==> src/rtl/mips_hazard_stall_controller.sv <==
// Pipeline stall/flush sequencer for the 5-stage MIPS core: merges load-use stalls,
// taken-branch redirects and mult/div HI/LO occupancy into PC/IF/ID/EX controls.
module mips_hazard_stall_controller #(
  parameter int MD_LATENCY = 32,
  parameter int CNT_WIDTH  = 32
) (
  input  logic                 clock,
  input  logic                 reset,
  input  logic                 stallLwRead,
  input  logic                 branchTaken,
  input  logic                 exMdStart,
  input  logic                 idMdUse,
  output logic                 pcEnable,
  output logic                 ifIdEnable,
  output logic                 ifIdFlush,
  output logic                 idExFlush,
  output logic                 mdBusy,
  output logic [CNT_WIDTH-1:0] stallCycles
);

  typedef enum logic {RUN, MD_WAIT} md_state_t;

  localparam logic [7:0] MD_RELOAD = 8'(MD_LATENCY - 1);

  md_state_t  state;
  logic [7:0] mdCount;
  logic       waitState;
  logic       lwStall;
  logic       mdStall;

  assign waitState = (state == MD_WAIT);
  assign lwStall   = stallLwRead;
  assign mdStall   = idMdUse & (waitState | exMdStart);
  assign mdBusy    = ~reset & waitState;

  // A taken branch wins over any stall: the stalled ID instruction is on the wrong path.
  always_comb begin
    pcEnable   = 1'b1;
    ifIdEnable = 1'b1;
    ifIdFlush  = 1'b0;
    idExFlush  = 1'b0;
    if (reset) begin
      pcEnable   = 1'b0;
      ifIdEnable = 1'b0;
      ifIdFlush  = 1'b1;
      idExFlush  = 1'b1;
    end else if (branchTaken) begin
      ifIdFlush  = 1'b1;
      idExFlush  = 1'b1;
    end else if (lwStall | mdStall) begin
      pcEnable   = 1'b0;
      ifIdEnable = 1'b0;
      idExFlush  = 1'b1;
    end
  end

  // exMdStart is honoured even under a branch because the EX instruction is on the correct path.
  always_ff @(posedge clock) begin
    if (reset) begin
      state       <= RUN;
      mdCount     <= 8'd0;
      stallCycles <= '0;
    end else begin
      case (state)
        RUN: begin
          if (exMdStart) begin
            state   <= MD_WAIT;
            mdCount <= MD_RELOAD;
          end
        end
        MD_WAIT: begin
          if (exMdStart) begin
            mdCount <= MD_RELOAD;
          end else if (mdCount > 8'd1) begin
            mdCount <= mdCount - 8'd1;
          end else begin
            state   <= RUN;
            mdCount <= 8'd0;
          end
        end
        default: begin
          state   <= RUN;
          mdCount <= 8'd0;
        end
      endcase

      if (!pcEnable && (stallCycles != {CNT_WIDTH{1'b1}})) begin
        stallCycles <= stallCycles + CNT_WIDTH'(1);
      end
    end
  end

endmodule

==> config.mk <==
export PLATFORM = ihp-sg13g2
export DESIGN_NAME = mips_hazard_stall_controller
export DESIGN_NICKNAME = d
export VERILOG_FILES = /design/src/rtl/mips_hazard_stall_controller.sv
export SDC_FILE = /design/constraint.sdc
export NUM_CORES = 1
export LEC_CHECK = 0
export BUFFER_PORTS_ARGS = -buffer_cell sg13g2_buf_1
export CORE_UTILIZATION = 55
export DETAILED_ROUTE_END_ITERATION = 7
export HOLD_SLACK_MARGIN = 0.03
export PLACE_DENSITY_LB_ADDON = 0.12
export RECOVER_POWER = 25
export SLEW_MARGIN = 15
export SYNTH_ARGS = -nofsm -noshare
export SYNTH_HDL_FRONTEND = slang
export SYNTH_SLANG_ARGS = --single-unit
==> constraint.sdc <==
create_clock -name clock -period 3.1 [get_ports clock]
set_clock_uncertainty 0.15 [all_clocks]
set_input_delay 0.155 -clock clock [delete_from_list [all_inputs] [get_ports clock]]
set_output_delay 0.155 -clock clock [all_outputs]
set_load 0.05 [all_outputs]
==> impl_metrics.tcl, run 1 <==
set metrics [dict create \
    ctsHoldBuffers 1 \
    r2r_start "stallCycles[19]" \
    powerDensity_nw_per_um2 209 \
    drc_errors 0 \
    rsz0062_at_grt "false" \
    cts_tree "built" \
    post-route-util 0.685 \
    globalplace.congestion 0.475 \
    vias 2046 \
    ys_ff_latch 41 \
    ys_seq_area_frac 0.484 \
    clk_pin_slew_ps 50 \
    drt_iter0_drc 86 \
    grt_max_degree 9 \
    synth_compound_area_frac 0.129 \
    wirelength_mm 7.27 \
    r2r_slack_ps 1350 \
    drtPass1Iterations 4 \
    worstMarginPinSlew_ps 435 \
    die_w_um 122 \
    synth_comb_area_leader "simple AND/OR/NAND/NOR gates" \
    rows 22 \
    fmax_ghz 0.552 \
    hold_path_end "stallCycles[12]" \
    areaGrowthSynthToFinish_pct 18.6 \
    synthMuxAreaShare 0.0481 \
    io_pins 43 \
    grt_overflow 0 \
    ys.flop_type "dfrbpq_1" \
    worst_slack_ps 1290 \
    nWellTaps 0 \
    relSlewSlack 0.827 \
    drv_slew 0 \
    dieArea_um2 14800 \
    synthMostInstantiatedCell "dfrbpq_1" \
    start_util 0.578 \
    finalHoldViolations 0 \
    holdPathStages 3 \
    setup_viol_count_final 0 \
    critPathLaunchType "input port" \
    io_buffer_count 42 \
    drv_fanout 0 \
    synthSimpleGateAreaFrac 0.292 \
    ant_nets 0 \
    cts_max_level 3 \
    ff2ff_path_depth 6 \
    criticalPathCategory "input port to output port" \
    final_cells 354 \
    holdCritStartpoint "reset" \
    vias_per_cell 5.78 \
    whs_ps 118 \
    num_antenna_cells 0 \
    critPathCaptureType "output port" \
    hold_class "input port to flop" \
    die_y_um 122 \
    layout.nets 355 \
    synth_xor_area_frac 0.00700 \
    required_ps 2790 \
    cts.repair.resized 0 \
    nFillCells 391 \
    r2r_end "stallCycles[5]" \
    place_ws_ps 1350 \
    dpl.hpwl_mm 5.61 \
    layout-drive-gt1-share 0.0424 \
    grt_util_all_layers 0.0728 \
    peakVddDrop_uv 1750 \
    syn_avg_cell_area_um2 16.3 \
    cts_buffers 9 \
    fin_crit_ps 1810 \
    grt_pass1_wl_mm 12.0 \
    wl_per_cell_um 20.5 \
    yosysTopAreaCell "dfrbpq_1" \
    yosysUniqueCellTypes 29 \
    clock-root-buffer "buf_4" \
    outcome "complete, no violations" \
    core_um2 7190 \
    yosysWarnings 1 \
    maxCapViolations 0 \
    fin_crit_sh 0.585 \
    clk_latency_ps 230 \
    yosysTopAreaCellShare 0.484 \
    setup_tns_ps 0 \
    clock_path_buffers 2 \
    post-cts-setup-buffers 0 \
    place_inst 337 \
    syn_inst 255 \
    synth_common_cells "dfrbpq_1, a21oi_1, nor2_1" \
    arrival_ps 1510 \
    ys_top_cells_by_area "dfrbpq_1, a21oi_1, mux2_1" \
    antenna_found_initial 0 \
    power.leakage_uw 0.152 \
    cts_sinks 41 \
    first_global_vias 2069 \
    path_max_fanout 7 \
    syn_area_um2 4150 \
]
logic make-up (layout without fill, tap and decap cells):
group                     after synthesis  in the layout
and+or+nand+nor                       120            120
AOI/OAI and AO/OA                      56             56
DFF                                    41             41
buffers and inverters                  24             83
muxes                                  11             11
xor gates and xnor gates                2              2
other                                   1             41
final cells by class:
class	instances	area (um2)	share of cell area
clock inverter	7	38.1	0.00774
clock buffer	9	131	0.0265
tie	41	298	0.0604
multi-input combinational	189	1980	0.401
sequential	41	2010	0.408
timing repair buffer	54	401	0.0815
inverter	13	70.8	0.0144
worst max-delay path: stages:
cell and delay, ps:
dlygate4sd3_1 360, buf_1 140, or2_1 130, a221oi_1 270, buf_1 210, buf_1 240
through the flow:
step                      power [uW]  cell area (um2)
final                           1030             4920
after global routing            1060             4920
after CTS                       1030             4920
after detailed placement         795             4740
after global placement           793             4740
after floorplan                  780             4440
layer usage:
layer	routed length (um)	up-vias	track usage
Metal4	97	3	0
Metal1	-	1102	-
Metal3	3220	34	0.116
Metal2	3940	907	0.183
Metal5	25	-	0
where the power goes:
group          switching [uW]  internal, uW
Sequential               6.53           723
Clock                     127           113
Combinational            40.1          17.7
state kept, by name, summed over array words and instances (netlist names):
name	count
stallCycles	32
mdCount	8
state	1
cell usage in the layout, fill, tap and decap left out, types with 9 or more instances in the layout:
cell      count
a21oi_1      34
buf_1        53
buf_4         9
dfrbpq_1     41
inv_1        20
mux2_1       11
nand2_1      11
nand3_1      11
nand4_1      10
nor2_1       19
nor3_1       12
o21ai_1      16
tiehi        41
worst max path at each step:
stage / from / endpoint
floorplan: stallCycles[0] / stallCycles[30]
global placement: stallCycles[19] / stallCycles[5]
detailed placement: stallCycles[19] / stallCycles[5]
CTS: exMdStart / ifIdEnable
global route: stallCycles[19] / stallCycles[5]
finish: exMdStart / ifIdEnable
No activity file was read; power rests on OpenSTA's default activity.
==> run 2, diff against run 1 <==
Clock period 3.1 ns to 1.75 ns, I/O delays scaled along.
==> run 2 against run 1 <==
  * Hold slack got worse by 61 ps
  * Clock power rose by 75%
  * First-iteration DRC count rose by 12%
  * Critical endpoint is now stallCycles[3]
  * Final area rose by 2.8%
  * Power rose by 77%
  * Flip-flop and latch count did not move
  * Sequential power rose by 77%
  * Critical path type is now flop to flop
  * Routed wire length rose by 3.8%
==> impl_metrics.tcl, run 2 (synthesis gave the netlist of run 1 again) <==
set metrics [dict create \
    rsz0062_at_grt "false" \
    clock_path_buffers 2 \
    critPathLaunchType "flop" \
    ant_nets 0 \
    layout-drive-gt1-share 0.0485 \
    die_w_um 122 \
    num_antenna_cells 0 \
    core_um2 7190 \
    arrival_ps 1630 \
    drv_fanout 0 \
    setup_viol_count_final 0 \
    io_buffer_count 42 \
    drc_errors 0 \
    dpl.hpwl_mm 5.95 \
    powerDensity_nw_per_um2 360 \
    cts_buffers 9 \
    final_cells 371 \
    areaGrowthSynthToFinish_pct 22.0 \
    hold_class "input port to flop" \
    cts_tree "built" \
    finalHoldViolations 0 \
    grt_util_all_layers 0.0725 \
    clk_latency_ps 230 \
    die_y_um 122 \
    whs_ps 56.4 \
    power.leakage_uw 0.146 \
    crit_start "stallCycles[5]" \
    r2r_start "stallCycles[5]" \
    maxCapViolations 0 \
    critPathSlowestCell "nor4_2" \
    criticalPathCategory "flop to flop" \
    wirelength_mm 7.55 \
    wl_per_cell_um 20.4 \
    globalplace.congestion 0.474 \
    r2r_slack_ps 80 \
    cts_sinks 41 \
    clock-root-buffer "buf_4" \
    r2r_end "stallCycles[3]" \
    worstMarginPinSlew_ps 341 \
    endpoint "stallCycles[3]" \
    required_ps 1710 \
    path_max_fanout 7 \
    io_pins 43 \
    antenna_found_initial 0 \
    layout_common_cells "buf_1, dfrbpq_1, tiehi" \
    grt_pass1_wl_mm 11.9 \
    place_area_um2 4840 \
    ff2ff_path_depth 6 \
    nWellTaps 0 \
    relSlewSlack 0.864 \
    fmax_ghz 0.599 \
    critPathCaptureType "flop" \
    outcome "complete, no violations" \
    vias 2034 \
    vias_per_cell 5.48 \
    rows 22 \
    grt_overflow 0 \
    drv_slew 0 \
    dieArea_um2 14800 \
    fin_crit_sh 0.954 \
    final_area_um2 5060 \
    largest_reg_flops 32 \
    first_global_vias 2016 \
    cts_max_level 3 \
    grt_max_degree 9 \
    clk_pin_slew_ps 50 \
    crit_path_max_incr_delay_ps 340 \
    fin_crit_ps 1670 \
    reg_top3 "stallCycles x32, mdCount x8, state x1" \
    layout_commonest_cell "buf_1" \
    setup_tns_ps 0 \
    drt_iter0_drc 96 \
    place_inst 350 \
    drtPass1Iterations 4 \
    peakVddDrop_uv 4870 \
    start_util 0.578 \
    crit_path_frequent_cell "or3_1" \
    path_cells "nand4_1 -> or3_1 -> nor4_2 -> buf_2 -> or3_1 -> a21oi_1" \
    layout.nets 372 \
    regMostFlops "stallCycles" \
]
==> run 2: cell types whose count changed in the layout (fill, tap and decap cells not counted), sizes merged <==
cell | previous run | this run
buf | 62 | 78
dlygate4sd3 | 1 | 2
==> run 2: how the worst min path moves through the flow <==
stage / start / endpoint / cells after the start
2_1_floorplan: exMdStart / state / 2
3_3_place_gp: mdCount[7] / mdCount[7] / 2
3_5_place_dp: mdCount[7] / mdCount[7] / 2
4_1_cts: branchTaken / stallCycles[26] / 4
5_1_grt: branchTaken / stallCycles[26] / 4
6_report: branchTaken / stallCycles[26] / 4
==> run 2: repair_timing <==
action	4_1_cts	5_1_grt
endpoints found under the setup margin	0	1
hold endpoints to repair	4	0
hold buffers	2	0
setup buffers	0	3
gates resized for setup	0	0
==> run 2: per-stage QoR <==
stage                     setup WS, ps  total power (uW)  utilization
after floorplan                   55.9              1380            -
after global placement             183              1410        0.673
after detailed placement           135              1410        0.673
after CTS                         8.43              1830        0.701
after global routing              5.52              1890        0.704
final                             79.7              1820        0.704
==> run 2: routing by layer <==
metal / wire [um] / track usage
Metal5: 0 / 0
Metal4: 120 / 0
Metal3: 3320 / 0.117
Metal2: 4110 / 0.180
==> run 2: power breakdown <==
part	total, uW	internal, uW	switching [uW]
registers	1290	1280	10.3
logic	109	35.2	73.6
clock network	421	201	220
==> run 2: critical path: cells and delay by family (launching register included) <==
family / cells / cell delay [ps]
AND/OR/NAND/NOR: 4 / 930
buffers and inverters: 1 / 190
flip-flops: 1 / 230
AO/OA/AOI/OAI: 1 / 50
==> run 2: final cells by class <==
type / instances / area, um2
sequential: 41 / 2010
clock inverter: 7 / 38.1
clock buffer: 9 / 131
multi-input combinational: 189 / 1980
inverter: 13 / 70.8
fill: 379 / 2120
timing repair buffer: 71 / 539
tie: 41 / 298
==> run 3, diff against run 2 <==
Settings changed: CORE_MARGIN set to 18.
==> run 3 against run 2 <==
  * Flip-flop and latch count did not move
  * Register-to-register slack improved by 20 ps
  * Routed wire length rose by 3.7%
==> impl_metrics.tcl, run 3 (synthesis gave the netlist of run 1 again) <==
set metrics [dict create \
    outcome "complete, no violations" \
    arrival_ps 1610 \
    drc_errors 0 \
    fin_crit_sh 0.947 \
    layout_commonest_cell "buf_1" \
    power.leakage_uw 0.149 \
    dr_wl_metal3_mm 3.37 \
    wl_metal2_mm 4.32 \
    nFillCells 362 \
    final_area_um2 5070 \
    first_global_vias 2148 \
    top_layer "Metal4" \
    areaGrowthSynthToFinish_pct 22.3 \
    post-route-util 0.706 \
    largest_reg_flops 32 \
    grt_pass1_wl_mm 12.8 \
    maxCapViolations 0 \
    clk_latency_ps 230 \
    drv_fanout 0 \
    rsz0062_at_grt "false" \
    hold_class "input port to flop" \
    critPathSlowestCell "dlygate4sd3_1" \
    reg_top3 "stallCycles x32, mdCount x8, state x1" \
    clock_path_buffers 2 \
    path_max_fanout 7 \
    critPathLaunchType "input port" \
    clock-root-buffer "buf_4" \
    vias_per_cell 5.78 \
    grt_util_all_layers 0.0735 \
    layout-drive-gt1-share 0.0485 \
    powerDensity_nw_per_um2 359 \
    rows 22 \
    grt_overflow 0 \
    critPathCaptureType "flop" \
    drv_slew 0 \
    critPathBufInv 4 \
    io_pins 43 \
    die_y_um 123 \
    antenna_found_initial 0 \
    layout_common_cells "buf_1, dfrbpq_1, tiehi" \
    crit_path_frequent_cell "buf_1" \
    layout.nets 372 \
    wl_metal4_um 146 \
    cts_sinks 41 \
    crit_path_max_incr_delay_ps 350 \
    setup_viol_count_final 0 \
    place_area_um2 4840 \
    setup_tns_ps 0 \
    ant_nets 0 \
    nWellTaps 0 \
    peakVddDrop_uv 2560 \
    cts_tree "built" \
    num_antenna_cells 0 \
    drtPass1Iterations 4 \
    criticalPathCategory "input port to flop" \
    path_cells "dlygate4sd3_1 -> buf_1 -> or2_1 -> a221oi_1 -> buf_1 -> buf_1 -> nor4_2 -> nand4_1 -> a21oi_1" \
    die_w_um 123 \
    required_ps 1700 \
    wirelength_mm 7.83 \
    worstMarginPinSlew_ps 318 \
    cts_buffers 9 \
    cp_top_family "buffers and inverters" \
    clk_pin_slew_ps 50 \
    fin_crit_ps 1660 \
    relSlewSlack 0.873 \
    fmax_ghz 0.603 \
    start_util 0.578 \
    io_buffer_count 42 \
    core_um2 7190 \
    dpl.hpwl_mm 6.11 \
    wl_per_cell_um 21.1 \
    dieArea_um2 15100 \
    finalHoldViolations 0 \
    globalplace.congestion 0.489 \
    vias 2143 \
    drt_iter0_drc 141 \
    grt_max_degree 9 \
    cts_max_level 3 \
    regMostFlops "stallCycles" \
]
==> run 3: cell types whose count changed in the layout (fill, tap and decap cells not counted) <==
cell / delta
buf_2: -1
buf_8: +1
==> run 3: metal layers <==
metal,track usage,up-vias
Metal2,0.191,966
Metal3,0.113,33
Metal1,-,1144
Metal4,0,0
Metal5,0,-
==> run 3: report_power, final <==
part | internal [uW] | switching [uW] | total, uW
Combinational | 36.0 | 76.5 | 112
Sequential | 1280 | 10.0 | 1290
Clock | 201 | 219 | 420
==> run 3: cell type report <==
cell class / instances / area [um2] / area share
flip-flops and latches: 41 / 2010 / 0.396
multi-input cells: 189 / 1980 / 0.389
repair buffers: 71 / 553 / 0.109
tie cells: 41 / 298 / 0.0586
clock buffers: 9 / 131 / 0.0257
inverters: 13 / 70.8 / 0.0139
clock inverters: 7 / 38.1 / 0.00751
==> run 3: tightest hold or removal path: stages <==
cell and delay (ps):
buf_1 80, a21oi_1 100, nand3b_1 70, a21oi_1 50
==> run 3: stage by stage <==
step	total power (uW)	std cells	setup WS, ps	hold WS, ps
floorplan	1380	295	55.9	32.0
global placement	1410	349	170	117
detailed placement	1410	349	108	130
CTS	1830	370	90.3	45.7
global route	1880	371	7.76	92.7
finish	1820	371	92.0	56.2
==> run 3: timing repair <==
item                                    4_1_cts  5_1_grt
endpoints found under the hold margin        10        0
hold buffers                                  2        0
gates resized for setup                       0        0
endpoints found under the setup margin        1        4
pin swaps                                     1        1
setup buffers                                 3        1
==> run 3: final timing paths <==
check | end | depth (start not counted) | from | slack, ps
worst max-delay path | stallCycles[21] | 9 | exMdStart | 90
worst min-delay path | stallCycles[26] | 4 | branchTaken | 60
worst max register to register | stallCycles[21] | 5 | stallCycles[5] | 100
worst min register to register | mdCount[7] | 2 | mdCount[7] | 140
